--- src/rtl/mu0_pkg.sv ---
// Shared MU0 definitions: serial transmitter state encoding and datapath width.
package mu0_pkg;

  localparam int unsigned DATA_W    = 16;
  localparam int unsigned BIT_CNT_W = $clog2(DATA_W);

  typedef enum logic [1:0] {
    IDLE  = 2'd0,
    START = 2'd1,
    DATA  = 2'd2,
    STOP  = 2'd3
  } state_t;

endpackage

--- src/rtl/mu0_baud_cnt.sv ---
// Baud counter: counts TERM_CNT cycles per bit, wraps on its own tick,
// and is held at zero while i_clr is high.
module mu0_baud_cnt #(
  parameter int unsigned TERM_CNT = 4
) (
  input  logic i_clk,
  input  logic i_rst,
  input  logic i_clr,
  output logic o_tick_c
);

  localparam int unsigned CNT_W = (TERM_CNT > 1) ? $clog2(TERM_CNT) : 1;

  logic [CNT_W-1:0] r_cnt;

  assign o_tick_c = (r_cnt == CNT_W'(TERM_CNT - 1));

  always_ff @(posedge i_clk or posedge i_rst) begin
    if (i_rst) begin
      r_cnt <= '0;
    end else if (i_clr || o_tick_c) begin
      r_cnt <= '0;
    end else begin
      r_cnt <= r_cnt + CNT_W'(1);
    end
  end

endmodule

--- src/rtl/mu0_serial_tx16.sv ---
// 16-bit serial transmitter: start bit, 16 data bits LSB first, stop bit,
// each lasting CLKS_PER_BIT cycles, with a valid/ready word handshake.
module mu0_serial_tx16
  import mu0_pkg::*;
#(
  parameter int unsigned CLKS_PER_BIT = 4
) (
  input  logic              Clk,
  input  logic              Reset,
  input  logic              Valid,
  input  logic [DATA_W-1:0] D,
  output logic              Ready,
  output logic              TxD,
  output logic              Busy,
  output logic              Done
);

  state_t                 r_state;
  state_t                 w_state_next;
  logic [DATA_W-1:0]      r_shift;
  logic [DATA_W-1:0]      w_shift_d;
  logic [DATA_W-1:0]      w_shift_nv;
  logic                   w_shift_en;
  logic [BIT_CNT_W-1:0]   r_bit;
  logic [BIT_CNT_W-1:0]   w_bit_next;
  logic                   r_txd;
  logic                   w_txd_next;
  logic                   w_tick;
  logic                   w_baud_clr;

  // Counter idles at zero so the START bit gets a full bit period.
  assign w_baud_clr = (r_state == IDLE);

  mu0_baud_cnt #(
    .TERM_CNT (CLKS_PER_BIT)
  ) u_baud (
    .i_clk    (Clk),
    .i_rst    (Reset),
    .i_clr    (w_baud_clr),
    .o_tick_c (w_tick)
  );

  always_ff @(posedge Clk or posedge Reset) begin
    if (Reset) begin
      r_state <= IDLE;
      r_bit   <= '0;
      r_txd   <= 1'b1;
    end else begin
      r_state <= w_state_next;
      r_bit   <= w_bit_next;
      r_txd   <= w_txd_next;
    end
  end

  // Enable-gated load register holding the word being shifted out.
  always_ff @(posedge Clk or posedge Reset) begin
    if (Reset) begin
      r_shift <= '0;
    end else if (w_shift_en) begin
      r_shift <= w_shift_d;
    end
  end

  always_comb begin
    w_state_next = r_state;
    w_shift_en   = 1'b0;
    w_shift_d    = r_shift;
    w_bit_next   = r_bit;
    w_txd_next   = 1'b1;

    case (r_state)
      IDLE: begin
        if (Valid) begin
          w_state_next = START;
          w_shift_en   = 1'b1;
          w_shift_d    = D;
        end
      end
      START: begin
        if (w_tick) begin
          w_state_next = DATA;
        end
      end
      DATA: begin
        if (w_tick) begin
          w_shift_en = 1'b1;
          w_shift_d  = {1'b0, r_shift[DATA_W-1:1]};
          w_bit_next = r_bit + BIT_CNT_W'(1);
          if (r_bit == '1) begin
            w_state_next = STOP;
          end
        end
      end
      STOP: begin
        if (w_tick) begin
          w_state_next = IDLE;
        end
      end
      default: w_state_next = IDLE;
    endcase

    w_shift_nv = w_shift_en ? w_shift_d : r_shift;

    // Line level is registered from the state being entered.
    case (w_state_next)
      START:   w_txd_next = 1'b0;
      DATA:    w_txd_next = w_shift_nv[0];
      default: w_txd_next = 1'b1;
    endcase
  end

  assign Ready = (r_state == IDLE);
  assign Busy  = ~Ready;
  assign Done  = (r_state == STOP) && w_tick;
  assign TxD   = r_txd;

endmodule

--- config.mk ---
export PLATFORM = ihp-sg13g2
export DESIGN_NAME = mu0_serial_tx16
export DESIGN_NICKNAME = d
export VERILOG_FILES = /design/src/rtl/mu0_pkg.sv /design/src/rtl/mu0_baud_cnt.sv /design/src/rtl/mu0_serial_tx16.sv
export SDC_FILE = /design/constraint.sdc
export NUM_CORES = 1
export LEC_CHECK = 0
export BUFFER_PORTS_ARGS = -buffer_cell sg13g2_buf_2
export CORE_MARGIN = 18
export CORE_UTILIZATION = 48
export CTS_CLUSTER_SIZE = 5
export DETAILED_ROUTE_END_ITERATION = 7
export PLACE_DENSITY = 0.81
export REMOVE_ABC_BUFFERS = 1
export SETUP_SLACK_MARGIN = 0.15
export SLEW_MARGIN = 20
export SYNTH_ARGS = -nofsm -noshare
export SYNTH_HDL_FRONTEND = slang
export SYNTH_SLANG_ARGS = --single-unit
--- constraint.sdc ---
create_clock -name Clk -period 1.1 [get_ports Clk]
set_clock_uncertainty 0.15 [all_clocks]
set_input_delay 0.11 -clock Clk [delete_from_list [all_inputs] [get_ports Clk]]
set_output_delay 0.11 -clock Clk [all_outputs]
set_load 0.01 [all_outputs]
* After elaboration in Yosys (flattened, before gate mapping)
Index checks and enable logic that the tools add are counted.
Word-level totals: bits of input ports 19, register bits 25, word-level logic and storage cells 39
Cells by class: mux-type cells 15, bitwise logic cells 1, reductions and logical operators 6, equality and inequality tests 9, add/subtract/negate cells 2
Operators by type and width (count):
- 2-to-1 mux 16 bit | 2
- one-hot mux 16 bit (2 select lines) | 1
- 2-to-1 mux 2 bit | 6
- equality test 2 bit, second input constant | 4
- one-hot mux 2 bit (4 select lines) | 1
- adder 4 x 1 -> 4 bit, second input constant | 1
- equality test 2 x 1 -> 1 bit, second input constant | 2
- equality test 4 bit, second input constant | 1
- one-hot mux 1 bit (2 select lines) | 2
- AND reduction 4 bit | 1
- 2-to-1 mux 1 bit | 3
- adder 2 x 1 -> 2 bit, second input constant | 1
- logical NOT 2 bit | 1
- != test 2 x 1 -> 1 bit, second input constant | 1
- != test 2 bit, second input constant | 1
- AND reduction 2 bit | 1
- nonzero test 2 bit | 1
- logical AND 1 bit | 1
- logical OR 1 bit | 1
- inverter 1 bit | 1

* Longest topological paths before layout
Gate-level depths: netlist of run 1.
word-level depth 6, gate-level depth with buffers 7

* Hierarchy
From an unflattened synthesis of run 1, not the netlist that was laid out.
Second synthesis, totals: cells, all modules 116, area, all modules 2080.5 um^2
Modules (own cells, without submodules):
- mu0_serial_tx16 | instances 1, cells each 109, area each 1939.0 um^2
- mu0_baud_cnt | instances 1, cells each 7, area each 141.5 um^2

* Least setup slack after synthesis of run 1
OpenSTA, ideal clock, no wires.
path kind flip-flop to flip-flop, from register r_state[0], to register r_txd, in the netlist TxD, required time 0.829 ns, period minus slack after synthesis 1.117 ns, arrival time 0.846 ns, path slack -0.017 ns, cell stages (with the launch flop) 7, cells stage by stage dfrbpq_1 nor2_2 and2_1 buf_8 a221oi_1 mux2_1 a21oi_2
Between the ends: elaborated cells on any way between the ends 16, classes of those cells 5 x eq/ne; 10 x mux; 1 x reduce/logical
RTL lines:
- start: declaration | RTL line mu0_serial_tx16.sv:18 | state_t r_state;
- start signal: assignment | RTL line mu0_serial_tx16.sv:49 | r_state <= w_state_next;
- logical NOT 2 bit *
- named net Ready | RTL line mu0_serial_tx16.sv:12 | output logic Ready,
- one-hot mux 2 bit (4 select lines), or another cell as far along | RTL line mu0_serial_tx16.sv:71 | case (r_state)
- equality test 2 bit, or another cell as far along | RTL line mu0_serial_tx16.sv:105 | case (w_state_next)
- one-hot mux 1 bit (2 select lines) * | RTL line mu0_serial_tx16.sv:105
- end signal: assignment | RTL line mu0_serial_tx16.sv:51 | r_txd <= w_txd_next;
- end: declaration | RTL line mu0_serial_tx16.sv:26 | logic r_txd;
Mark *: on every way through the listed nets, which the timed path passes. The rest lies on a longest branch. A chain may end at the register's enable or synchronous reset.

* Worst setup path after layout of run 1
from register u_baud.r_cnt[0], to register r_txd, in the netlist TxD
Between the ends: cells in the longest elaborated chain, start to end 5, elaborated cells on any way between the ends 13, classes of those cells 3 x eq/ne; 10 x mux
RTL lines:
- start: declaration | RTL line mu0_baud_cnt.sv:14 | logic [CNT_W-1:0] r_cnt;
- start signal: assignment | RTL line mu0_baud_cnt.sv:24 | r_cnt <= r_cnt + CNT_W'(1);
- equality test 2 bit * | RTL line mu0_baud_cnt.sv:16 | assign o_tick_c = (r_cnt == CNT_W'(TERM_CNT - 1));
- 2-to-1 mux 16 bit or 2-to-1 mux 1 bit (tied branches) | RTL line mu0_serial_tx16.sv:85 | if (w_tick) begin
- one-hot mux 16 bit (2 select lines) or one-hot mux 1 bit (2 select lines) (tied branches) | RTL line mu0_serial_tx16.sv:71
- 2-to-1 mux 1 bit *
- named net w_shift_nv[0] | RTL line mu0_serial_tx16.sv:22 | logic [DATA_W-1:0] w_shift_nv;
- one-hot mux 1 bit (2 select lines) * | RTL line mu0_serial_tx16.sv:105
Mark *: on every way through the listed nets, which the timed path passes. The rest lies on a longest branch. The select of a mux whose other input is x is not followed.

==> results of run 1 <==
==> cells by family (layout without fill, tap and decap cells) <==
family / after synthesis / in the layout / share of synthesized area
and+or+nand+nor: 41 / 41 / 0.1627
DFF: 25 / 25 / 0.6034
AOI/OAI and AO/OA: 17 / 17 / 0.09447
buffers and inverters: 11 / 79 / 0.06257
xor gates and xnor gates: 7 / 7 / 0.05006
muxes: 3 / 3 / 0.02682
==> metrics by stage <==
stage	setup TNS, ns	utilization	setup slack (ns)	power [mW]	cells
4_1_cts	0	0.6931	0.01165	3.144	171
3_5_place_dp	-0.4127	0.5905	-0.04091	2.740	142
2_1_floorplan	-4.014	-	-0.2741	2.400	99
3_3_place_gp	-0.006783	0.5905	-0.004180	2.678	142
5_1_grt	-0.6996	0.7365	-0.05628	3.575	172
6_report	-0.007203	0.7365	-0.005029	3.414	172
==> cells in the mapped netlist (2+ instances only) <==
cell type / instances / area share
nor2_2: 2 / 0.011
inv_1: 6 / 0.016
buf_8: 3 / 0.035
a22oi_1: 15 / 0.080
xnor2_1: 6 / 0.043
mux2_1: 3 / 0.027
nand2_1: 30 / 0.11
nand3_1: 2 / 0.0089
nor2_1: 3 / 0.011
dfrbpq_1: 25 / 0.60
==> power by group <==
part | internal [mW] | switching (mW) | total [mW]
Sequential | 1.80 | 0.189 | 1.99
Combinational | 0.603 | 0.517 | 1.12
Clock | 0.0997 | 0.201 | 0.301
Total | 2.51 | 0.907 | 3.41
==> layout make-up <==
type                            count  area, sq um  share of cell area
Sequential cell                    25         1232              0.4300
Timing Repair Buffer               65        771.1              0.2692
Multi-Input combinational cell     68        760.2              0.2654
Clock buffer                        5        45.36             0.01583
Inverter                            6        39.92             0.01393
Clock inverter                      3        16.33            0.005700
==> layout by cell type (no fill, tap or decap) <==
cell            n
dfrbpq_2        4
buf_8           6
nor2_2          2
nand4_1         1
xor2_1          1
inv_2           1
inv_4           1
and2_2          1
a22oi_1        15
nand3_1         2
nand2_2        22
a221oi_1        1
nand2_1         8
buf_1          12
and4_1          1
inv_1           7
a21oi_2         1
dfrbpq_1       21
dlygate4sd3_1  16
buf_2          36
mux2_1          3
nor2_1          3
nor3_2          1
xnor2_1         6
==> layer usage <==
layer | up-vias | global-route usage
Metal1 | 504 | -
Metal2 | 479 | 0.1640
Metal3 | 37 | 0.08048
Metal4 | 0 | 0.003738
Metal5 | - | 0
==> repair_timing <==
action                                  in CTS  in global routing
hold endpoints to repair                    17                  0
setup buffers                                5                  1
pin swaps                                   11                  7
gates resized for setup                     15                 32
hold buffers                                16                  0
endpoints found under the setup margin      24                 26
==> registers in the layout, indices dropped and copies added, names as in the netlist <==
name          flops
r_shift          16
r_bit             4
u_baud.r_cnt      2
r_state           2
TxD               1
==> final timing paths <==
kind	cells after the start	slack, ns	to
setup / recovery	5	-0.005	TxD
hold / removal	2	0.04	r_shift[13]
setup reg to reg	5	-0.005	TxD
hold reg to reg	1	0.14	r_bit[3]
max in group asynchronous	3	0.50	r_shift[5]
min in group Clk	5	0.13	r_state[0]
==> summary.txt, run 1 <==
CTS Buffer Depth: 2
Vert. Die Dim: 101.0 um
maximum fanout along the worst path: 4
Metal4 Wirelength: 227 um
crit path cell chain: nand2_2 -> nor3_2 -> mux2_1 -> mux2_1 -> a21oi_2
routed wl Metal3: 1.682 mm
Leak: 87.73 nW
vias in the first global route: 1014
Taps Inserted: 0
IO Pins: 23
max-fanout violation count: 0
via-per-instance ratio: 5.930
VDD IR-drop max: 10.95 mV
largest net degree at the start of global routing: 9
antenna-violating nets left: 0
Site Rows: 16
diode count: 0
Crit path max-delay family: multiplexers
die area: 10210 sq um
final wirelength: 4.167 mm
failing checks: negative setup slack
DP HPWL: 2.739 mm
DRT iter0 DRCs: 103
first-pass GRT wire length: 6.480 mm
Avg Cell Area, Syn: 19.52 sq um
fin crit share: 1.005
worst hold path type: in -> async
CTS root buf: buf_2
status: finished with violations
Clock Sinks: 25
Fillers: 173
Power per Cell Area: 1192 nW/um^2
initial antenna violation count: 0
DR DRC count: 0
nets: 190
Tightest Pin Transition: 0.2280 ns
slowest CP cell: dfrbpq_2
drt wl/cell: 24.23 um
RSZ-0062 raised after global routing: yes
RePlAce Congestion: 0.4852
Clock Latency Late Sink: 0.22 ns
Final setup violation count: 2
Max transition margin: 0.9091
H-tree depth: 2
Area after DPL: 2297 sq um
CTS tree: built
Die W: 101.0 um
setup slack after layout: -0.005029 ns
Syn-to-layout area delta: 41.11%
share of post-route cells with drive strength above 1: 0.4360
Highest Signal Layer: Metal4
core area: 3890 sq um
max-cap check violation count: 0
minimum clock period: 1.105 ns
CP max stage delay: 0.21 ns
Max Slew Vio Count: 0
cell area after technology mapping: 2030 sq um
reg2reg start: u_baud.r_cnt[0]
critical path startpoint category: flip-flop
Synth Register Bits: 25
first-pass detailed-route iteration total: 4
CP Class: reg -> reg
yosys warns: 1
Critical path buffers and inverters: 0
Port Buffers: 22
endpoints failing hold: 0
post-synthesis sequential area ratio: 0.6034
Hold WS: 0.03858 ns
cells after synthesis: 104
gr usage total: 0.05906
via count: 1020
most used cell, CP: mux2_1
Top FF cell, synth: dfrbpq_1
Yosys cell types: 19
Clock transition at path regs: 0.08 ns
GRT overflow: 0
Fmax: 905.0 MHz
Crit path required time: 1.05 ns
post-route cell area: 2865 sq um
CTS buffer count: 5
CP startpoint: u_baud.r_cnt[0]
Initial Util: 0.5219
Critical Path AT: 1.06 ns
wire length on Metal2: 2.257 mm
CP Capture Type: flip-flop
No activity file was read; power rests on OpenSTA's default activity.
==> run 2, diff against run 1 <==
--- a/config.mk
+++ b/config.mk
@@ -5,12 +5,13 @@
 export SDC_FILE = /design/constraint.sdc
 export NUM_CORES = 1
 export LEC_CHECK = 0
+export ABC_AREA = 1
 export BUFFER_PORTS_ARGS = -buffer_cell sg13g2_buf_2
-export CORE_MARGIN = 18
-export CORE_UTILIZATION = 48
+export CORE_AREA = 18 18 81 84
 export CTS_CLUSTER_SIZE = 5
 export DETAILED_ROUTE_END_ITERATION = 7
-export PLACE_DENSITY = 0.81
+export DIE_AREA = 0 0 99 102
+export PLACE_DENSITY = 0.83
 export REMOVE_ABC_BUFFERS = 1
 export SETUP_SLACK_MARGIN = 0.15
 export SLEW_MARGIN = 20
==> constraint.sdc (replaced) <==
create_clock -name Clk -period 1.3 [get_ports Clk]
set_clock_uncertainty 0.15 [all_clocks]
set_input_delay 0.13 -clock Clk [delete_from_list [all_inputs] [get_ports Clk]]
set_output_delay 0.13 -clock Clk [all_outputs]
set_load 0.01 [all_outputs]
==> summary.txt, run 2 <==
status: finished, final reports clean
first-pass GRT wire length: 6.307 mm (-2.7%)
most common cell after layout, fill and taps aside: buf_2
yosys warns: 1 (unchanged)
TNS Setup: 0 ns (+0.007203 ns)
Crit path required time: 1.21 ns (+0.16 ns)
cell taking the most area after synthesis: dfrbpq_1
via count: 1043 (+2.3%)
maximum fanout along the worst path: 6 (+2)
Yosys cell types: 20 (+1)
largest net degree at the start of global routing: 9 (unchanged)
post-synth top area share: 0.6116 (+0.008189)
Critical path buffers and inverters: 1 (+1)
VDD IR-drop max: 4.348 mV (-60%)
endpoints failing hold: 0 (unchanged)
Site Rows: 17 (+1)
worst r2r path cells: 5 (unchanged)
Vert. Die Dim: 102 um (+0.96%)
DRT iter0 DRCs: 71 (-31%)
core area: 4010 sq um (+3.1%)
CTS Buffer Depth: 2 (unchanged)
first-pass detailed-route iteration total: 4 (unchanged)
CP Class: reg -> reg
footprint of the multi-input gates: 622.3 sq um (-18%)
CP max stage delay: 0.22 ns (about the same)
H-tree depth: 2 (unchanged)
GRT overflow: 0 (unchanged)
most frequent cell after synthesis: dfrbpq_1
cells after synthesis: 113 (+8.7%)
fin crit share: 0.8800 (-0.1245)
via-per-instance ratio: 5.762 (-2.8%)
Fmax: 874.1 MHz (-3.4%)
Largest regs: r_shift (16), r_bit (4)
WP depth: 5 (unchanged)
Leak: 102.5 nW (+17%)
most frequent cells in the layout: 29 x buf_2, 21 x dfrbpq_1, 20 x inv_1
RSZ-0062 raised after global routing: no
vias in the first global route: 1052 (+3.7%)
critical path startpoint category: flip-flop
worst hold path type: in -> reg
crit path cell chain: nand2_2 -> nor2_2 -> buf_1 -> a22oi_1 -> o21ai_1
max-fanout violation count: 0 (unchanged)
CTS buffer count: 5 (unchanged)
cell area after technology mapping: 2003 sq um (-1.3%)
Max transition margin: 0.9145 (+0.005417)
Syn-to-layout area delta: 35.96%
commonest cells in the netlist: 25 x dfrbpq_1, 18 x inv_1, 16 x o21ai_1
diode count: 0 (unchanged)
nets: 199 (+4.7%)
CTS root buf: buf_2
max-cap check violation count: 0 (unchanged)
DR DRC count: 0 (unchanged)
initial antenna violation count: 0 (unchanged)
CTS tree: built
Avg Cell Area, Syn: 17.73 sq um (-9.2%)
Synth Register Bits: 25 (unchanged)
Tightest Pin Transition: 0.2144 ns (-0.01358 ns)
Initial Util: 0.4995 (-0.02237)
post-synthesis sequential area ratio: 0.6116 (+0.008189)
WHS Path Cells: 4
Top reg by flops: r_shift
Critical Path AT: 1.06 ns (about the same)
Fillers: 182 (+5.2%)
slowest CP cell: dfrbpq_2
Crit path max-delay family: simple AND/OR/NAND/NOR gates
drt wl/cell: 23.63 um (-2.5%)
IO Pins: 23 (unchanged)
largest cells by area after synthesis: dfrbpq_1 61%, a22oi_1 7.6%, o21ai_1 7.2%
final wirelength: 4.277 mm (+2.6%)
Clock Latency Late Sink: 0.21 ns (about the same)
Final setup violation count: 0 (-2)
post-route cell area: 2723 sq um (-4.9%)
Taps Inserted: 0 (unchanged)
RePlAce Congestion: 0.4681 (-3.5%)
max FFs per register: 16 (unchanged)
Die W: 99 um (-2.0%)
Clock Sinks: 25 (unchanged)
Max Slew Vio Count: 0 (unchanged)
antenna-violating nets left: 0 (unchanged)
share of post-route cells with drive strength above 1: 0.2652 (-0.1709)
Top FF cell, synth: dfrbpq_1
CP Capture Type: flip-flop
gr usage total: 0.05841 (-0.0006519)
Port Buffers: 22 (unchanged)
Power per Cell Area: 477.0 nW/um^2 (-60%)
minimum clock period: 1.144 ns (+0.03903 ns)
sequential cell area: 1232 sq um (unchanged)
die area: 10100 sq um (-1.1%)
Area after DPL: 2250 sq um (-2.1%)
DP HPWL: 2.859 mm (+4.4%)
Clock transition at path regs: 0.08 ns (about the same)
==> run 2: cell types whose count changed after synthesis, moves of 2 or more <==
cell,delta
xnor2_1,-5
inv_1,+12
nor2_1,+2
nand2_1,-21
inv_4,+2
nand3_1,+2
o21ai_1,+16
a21oi_1,+4
mux2_1,-3
nand2_2,+3
buf_8,-2
nor3_1,+2
==> run 2: power breakdown <==
part           switching, mW  internal (mW)
clock                  0.161         0.0843
sequential                 0          0.992
combinational         0.0197         0.0412
==> run 2: path summary, 6_finish.rpt <==
check | slack, ns | end | startpoint
setup / recovery | 0.16 | r_shift[5] | u_baud.r_cnt[0]
hold / removal | 0.05 | r_shift[15] | Valid
setup reg to reg | 0.16 | r_shift[5] | u_baud.r_cnt[0]
hold reg to reg | 0.13 | u_baud.r_cnt[0] | u_baud.r_cnt[0]
max in group asynchronous | 0.60 | r_shift[5] | Reset
min in group asynchronous | 0.11 | u_baud.r_cnt[1] | Reset
==> run 2: cell families (layout without fill, tap and decap cells) <==
logic type,Yosys count,after routing,synth area share
AND/OR/NAND/NOR,29,29,0.1278
buffers and inverters,23,91,0.07973
XOR/XNOR,2,2,0.01450
AO/OA/AOI/OAI,34,34,0.1664
flip-flops,25,25,0.6116
==> run 2: cell type report <==
type	count	share of cell area
clock buffers	5	0.01666
clock inverters	3	0.005996
inverters	21	0.04730
multi-input cells	65	0.2285
flip-flops and latches	25	0.4524
repair buffers	62	0.2492
==> run 2: stage by stage <==
step | std cells | total power, mW | hold slack [ns] | worst slack, ns | utilization
after floorplan | 111 | 1.018 | 0.09033 | 0.2802 | -
after global placement | 144 | 1.041 | 0.1231 | 0.2215 | 0.5611
after detailed placement | 144 | 1.042 | 0.1338 | 0.1545 | 0.5611
after CTS | 169 | 1.298 | -0.01155 | 0.1563 | 0.6430
after global routing | 181 | 1.340 | 0.01520 | 0.09318 | 0.6792
final | 181 | 1.299 | 0.04923 | 0.1559 | 0.6792
==> run 2: per-layer routing <==
metal	vias up	GRT usage	wire length [um]
Metal1	531	-	-
Metal2	483	0.1580	2535
Metal3	29	0.08101	1610
Metal4	0	0.002821	131
Metal5	-	0	0
==> run 2: tightest hold or removal path, delay by kind of cell <==
kind,cells,cell delay (ns)
AO/OA/AOI/OAI,1,0.06
buffers and inverters,2,0.14
AND/OR/NAND/NOR,1,0.05
==> run 2: repair_timing <==
action                     CTS  global route
pin swaps                    1             5
setup endpoints to repair    1            16
setup buffers                2            11
hold buffers                15             1
resized for setup            0            11
hold endpoints to repair    15             1
==> run 3, diff against run 2 <==
--- a/config.mk
+++ b/config.mk
@@ -11,6 +11,7 @@
 export CTS_CLUSTER_SIZE = 5
 export DETAILED_ROUTE_END_ITERATION = 7
 export DIE_AREA = 0 0 99 102
+export GPL_TIMING_DRIVEN = 0
 export PLACE_DENSITY = 0.83
 export REMOVE_ABC_BUFFERS = 1
 export SETUP_SLACK_MARGIN = 0.15
==> summary.txt, run 3 (synthesis gave the netlist of run 2 again) <==
max-fanout violation count: 0 (unchanged)
slowest CP cell: dfrbpq_1
CP Capture Type: flip-flop
CTS Buffer Depth: 2 (unchanged)
DP HPWL: 2.721 mm (-4.8%)
setup slack after layout: 0.1954 ns (+0.03944 ns)
CP startpoint: u_baud.r_cnt[1]
CTS root buf: buf_2
first-pass detailed-route iteration total: 4 (unchanged)
die area: 10100 sq um (unchanged)
first-pass GRT wire length: 6.624 mm (+5.0%)
Critical path buffers and inverters: 2 (+1)
Initial Util: 0.4995 (unchanged)
Max Slew Vio Count: 0 (unchanged)
DR DRC count: 0 (unchanged)
Max transition margin: 0.9102 (-0.004262)
Vert. Die Dim: 102 um (unchanged)
Top reg by flops: r_shift
FF-to-FF End: r_bit[1]
minimum clock period: 1.105 ns (-0.03944 ns)
worst r2r path cells: 6 (+1)
fin crit share: 0.8497 (-0.03034)
crit path cell chain: nand2_2 -> nor2_2 -> buf_8 -> buf_1 -> nand3_1 -> nor2b_1
gr usage total: 0.06049 (+0.002086)
Fillers: 178 (-2.2%)
core area: 4010 sq um (unchanged)
CP Class: reg -> reg
Power per Cell Area: 477.1 nW/um^2 (about the same)
nets: 196 (-1.5%)
Setup crit end: r_bit[1]
Hold WS: 0.07776 ns (+0.02853 ns)
largest net degree at the start of global routing: 9 (unchanged)
Crit path max-delay family: simple AND/OR/NAND/NOR gates
IO Pins: 23 (unchanged)
Final setup violation count: 0 (unchanged)
CTS buffer count: 5 (unchanged)
max FFs per register: 16 (unchanged)
Tightest Pin Transition: 0.2251 ns (+0.01069 ns)
VDD IR-drop max: 5.176 mV (+19%)
final wirelength: 4.269 mm (-0.19%)
Taps Inserted: 0 (unchanged)
placed cell count: 142 (-1.4%)
most common cell after layout, fill and taps aside: buf_2
worst hold path type: in -> reg
Port Buffers: 22 (unchanged)
most frequent cells in the layout: 28 x buf_2, 22 x dfrbpq_1, 20 x inv_1
Syn-to-layout area delta: 35.96% (unchanged)
Die W: 99 um (unchanged)
WP depth: 6 (+1)
share of post-route cells with drive strength above 1: 0.2640 (-0.001148)
Largest regs: r_shift (16), r_bit (4)
RSZ-0062 raised after global routing: yes
initial antenna violation count: 0 (unchanged)
DRT iter0 DRCs: 106 (+49%)
Site Rows: 17 (unchanged)
reg2reg start: u_baud.r_cnt[1]
Leak: 103.6 nW (+0.99%)
Fmax: 905.3 MHz (+3.6%)
CP max stage delay: 0.22 ns (about the same)
max-cap check violation count: 0 (unchanged)
Critical Path AT: 1.06 ns (about the same)
RePlAce Congestion: 0.4581 (-2.1%)
critical path startpoint category: flip-flop
endpoints failing hold: 0 (unchanged)
GRT overflow: 0 (unchanged)
status: finished, final reports clean
Clock transition at path regs: 0.08 ns (about the same)
via count: 1040 (-0.29%)
H-tree depth: 2 (unchanged)
DP Worst Slack: -0.1137 ns (-0.2681 ns)
via-per-instance ratio: 5.843 (+1.4%)
Clock Latency Late Sink: 0.20 ns (about the same)
Reg2Reg Setup Slack: 0.20 ns (+0.04 ns)
diode count: 0 (unchanged)
drt wl/cell: 23.98 um (+1.5%)
vias in the first global route: 1061 (+0.86%)
CTS tree: built
maximum fanout along the worst path: 6 (unchanged)
antenna-violating nets left: 0 (unchanged)
fin cells: 178 (-1.7%)
Clock Sinks: 25 (unchanged)
Crit path required time: 1.25 ns (+0.04 ns)
[run 3: final cells by class]
| class | count | area, sq um | area share |
|---|---|---|---|
| Multi-Input combinational cell | 65 | 622.3 | 0.2285 |
| Timing Repair Buffer | 59 | 680.4 | 0.2498 |
| Clock inverter | 3 | 16.33 | 0.005996 |
| Clock buffer | 5 | 45.36 | 0.01666 |
| Inverter | 21 | 128.8 | 0.04730 |
| Sequential cell | 25 | 1230 | 0.4517 |
[run 3: worst reg2reg max path, stage by stage, from the launching register on]
cell	delay [ns]
dfrbpq_1	0.22
nand2_2	0.10
nor2_2	0.11
buf_8	0.11
buf_1	0.10
nand3_1	0.12
nor2b_1	0.10
[run 3: power breakdown]
part	switching [mW]	internal, mW
clock	0.161	0.0844
combinational	0.0209	0.0412
sequential	0	0.992
total	0.182	1.12
[run 3: worst min-delay path by stage]
stage,from,endpoint,slack [ns],cells after the start
after floorplan,D[15],r_shift[15],0.09,2
after detailed placement,u_baud.r_cnt[0],u_baud.r_cnt[0],0.13,1
after global routing,Valid,r_shift[5],0.08,5
after CTS,Valid,r_shift[5],0.06,5
after global placement,u_baud.r_cnt[0],u_baud.r_cnt[0],0.12,1
final,Valid,r_shift[5],0.08,5
[run 3: metrics by stage]
step | setup TNS, ns | power, mW | utilization | area (sq um)
2_1_floorplan | 0 | 1.018 | - | 1970
3_3_place_gp | 0 | 1.038 | 0.5412 | 2170
3_5_place_dp | -0.8370 | 1.041 | 0.5575 | 2235
4_1_cts | 0 | 1.296 | 0.6511 | 2611
5_1_grt | 0 | 1.328 | 0.6792 | 2723
6_report | 0 | 1.299 | 0.6792 | 2723
[run 3: what timing repair did]
item | CTS | global route
hold endpoints to repair | 16 | 0
setup buffers | 4 | 8
setup endpoints to repair | 16 | 15
gates resized for setup | 8 | 8
cloned | 0 | 0
hold buffers | 16 | 0
pin swaps | 3 | 6
[run 3: routing by layer]
metal,wire [um],up-vias,part of all wire,global-route usage
Metal2,2350,464,0.55,0.1584
Metal3,1583,52,0.37,0.08027
Metal5,0,-,0,0
Metal1,-,524,-,-
Metal4,335,0,0.078,0.01269
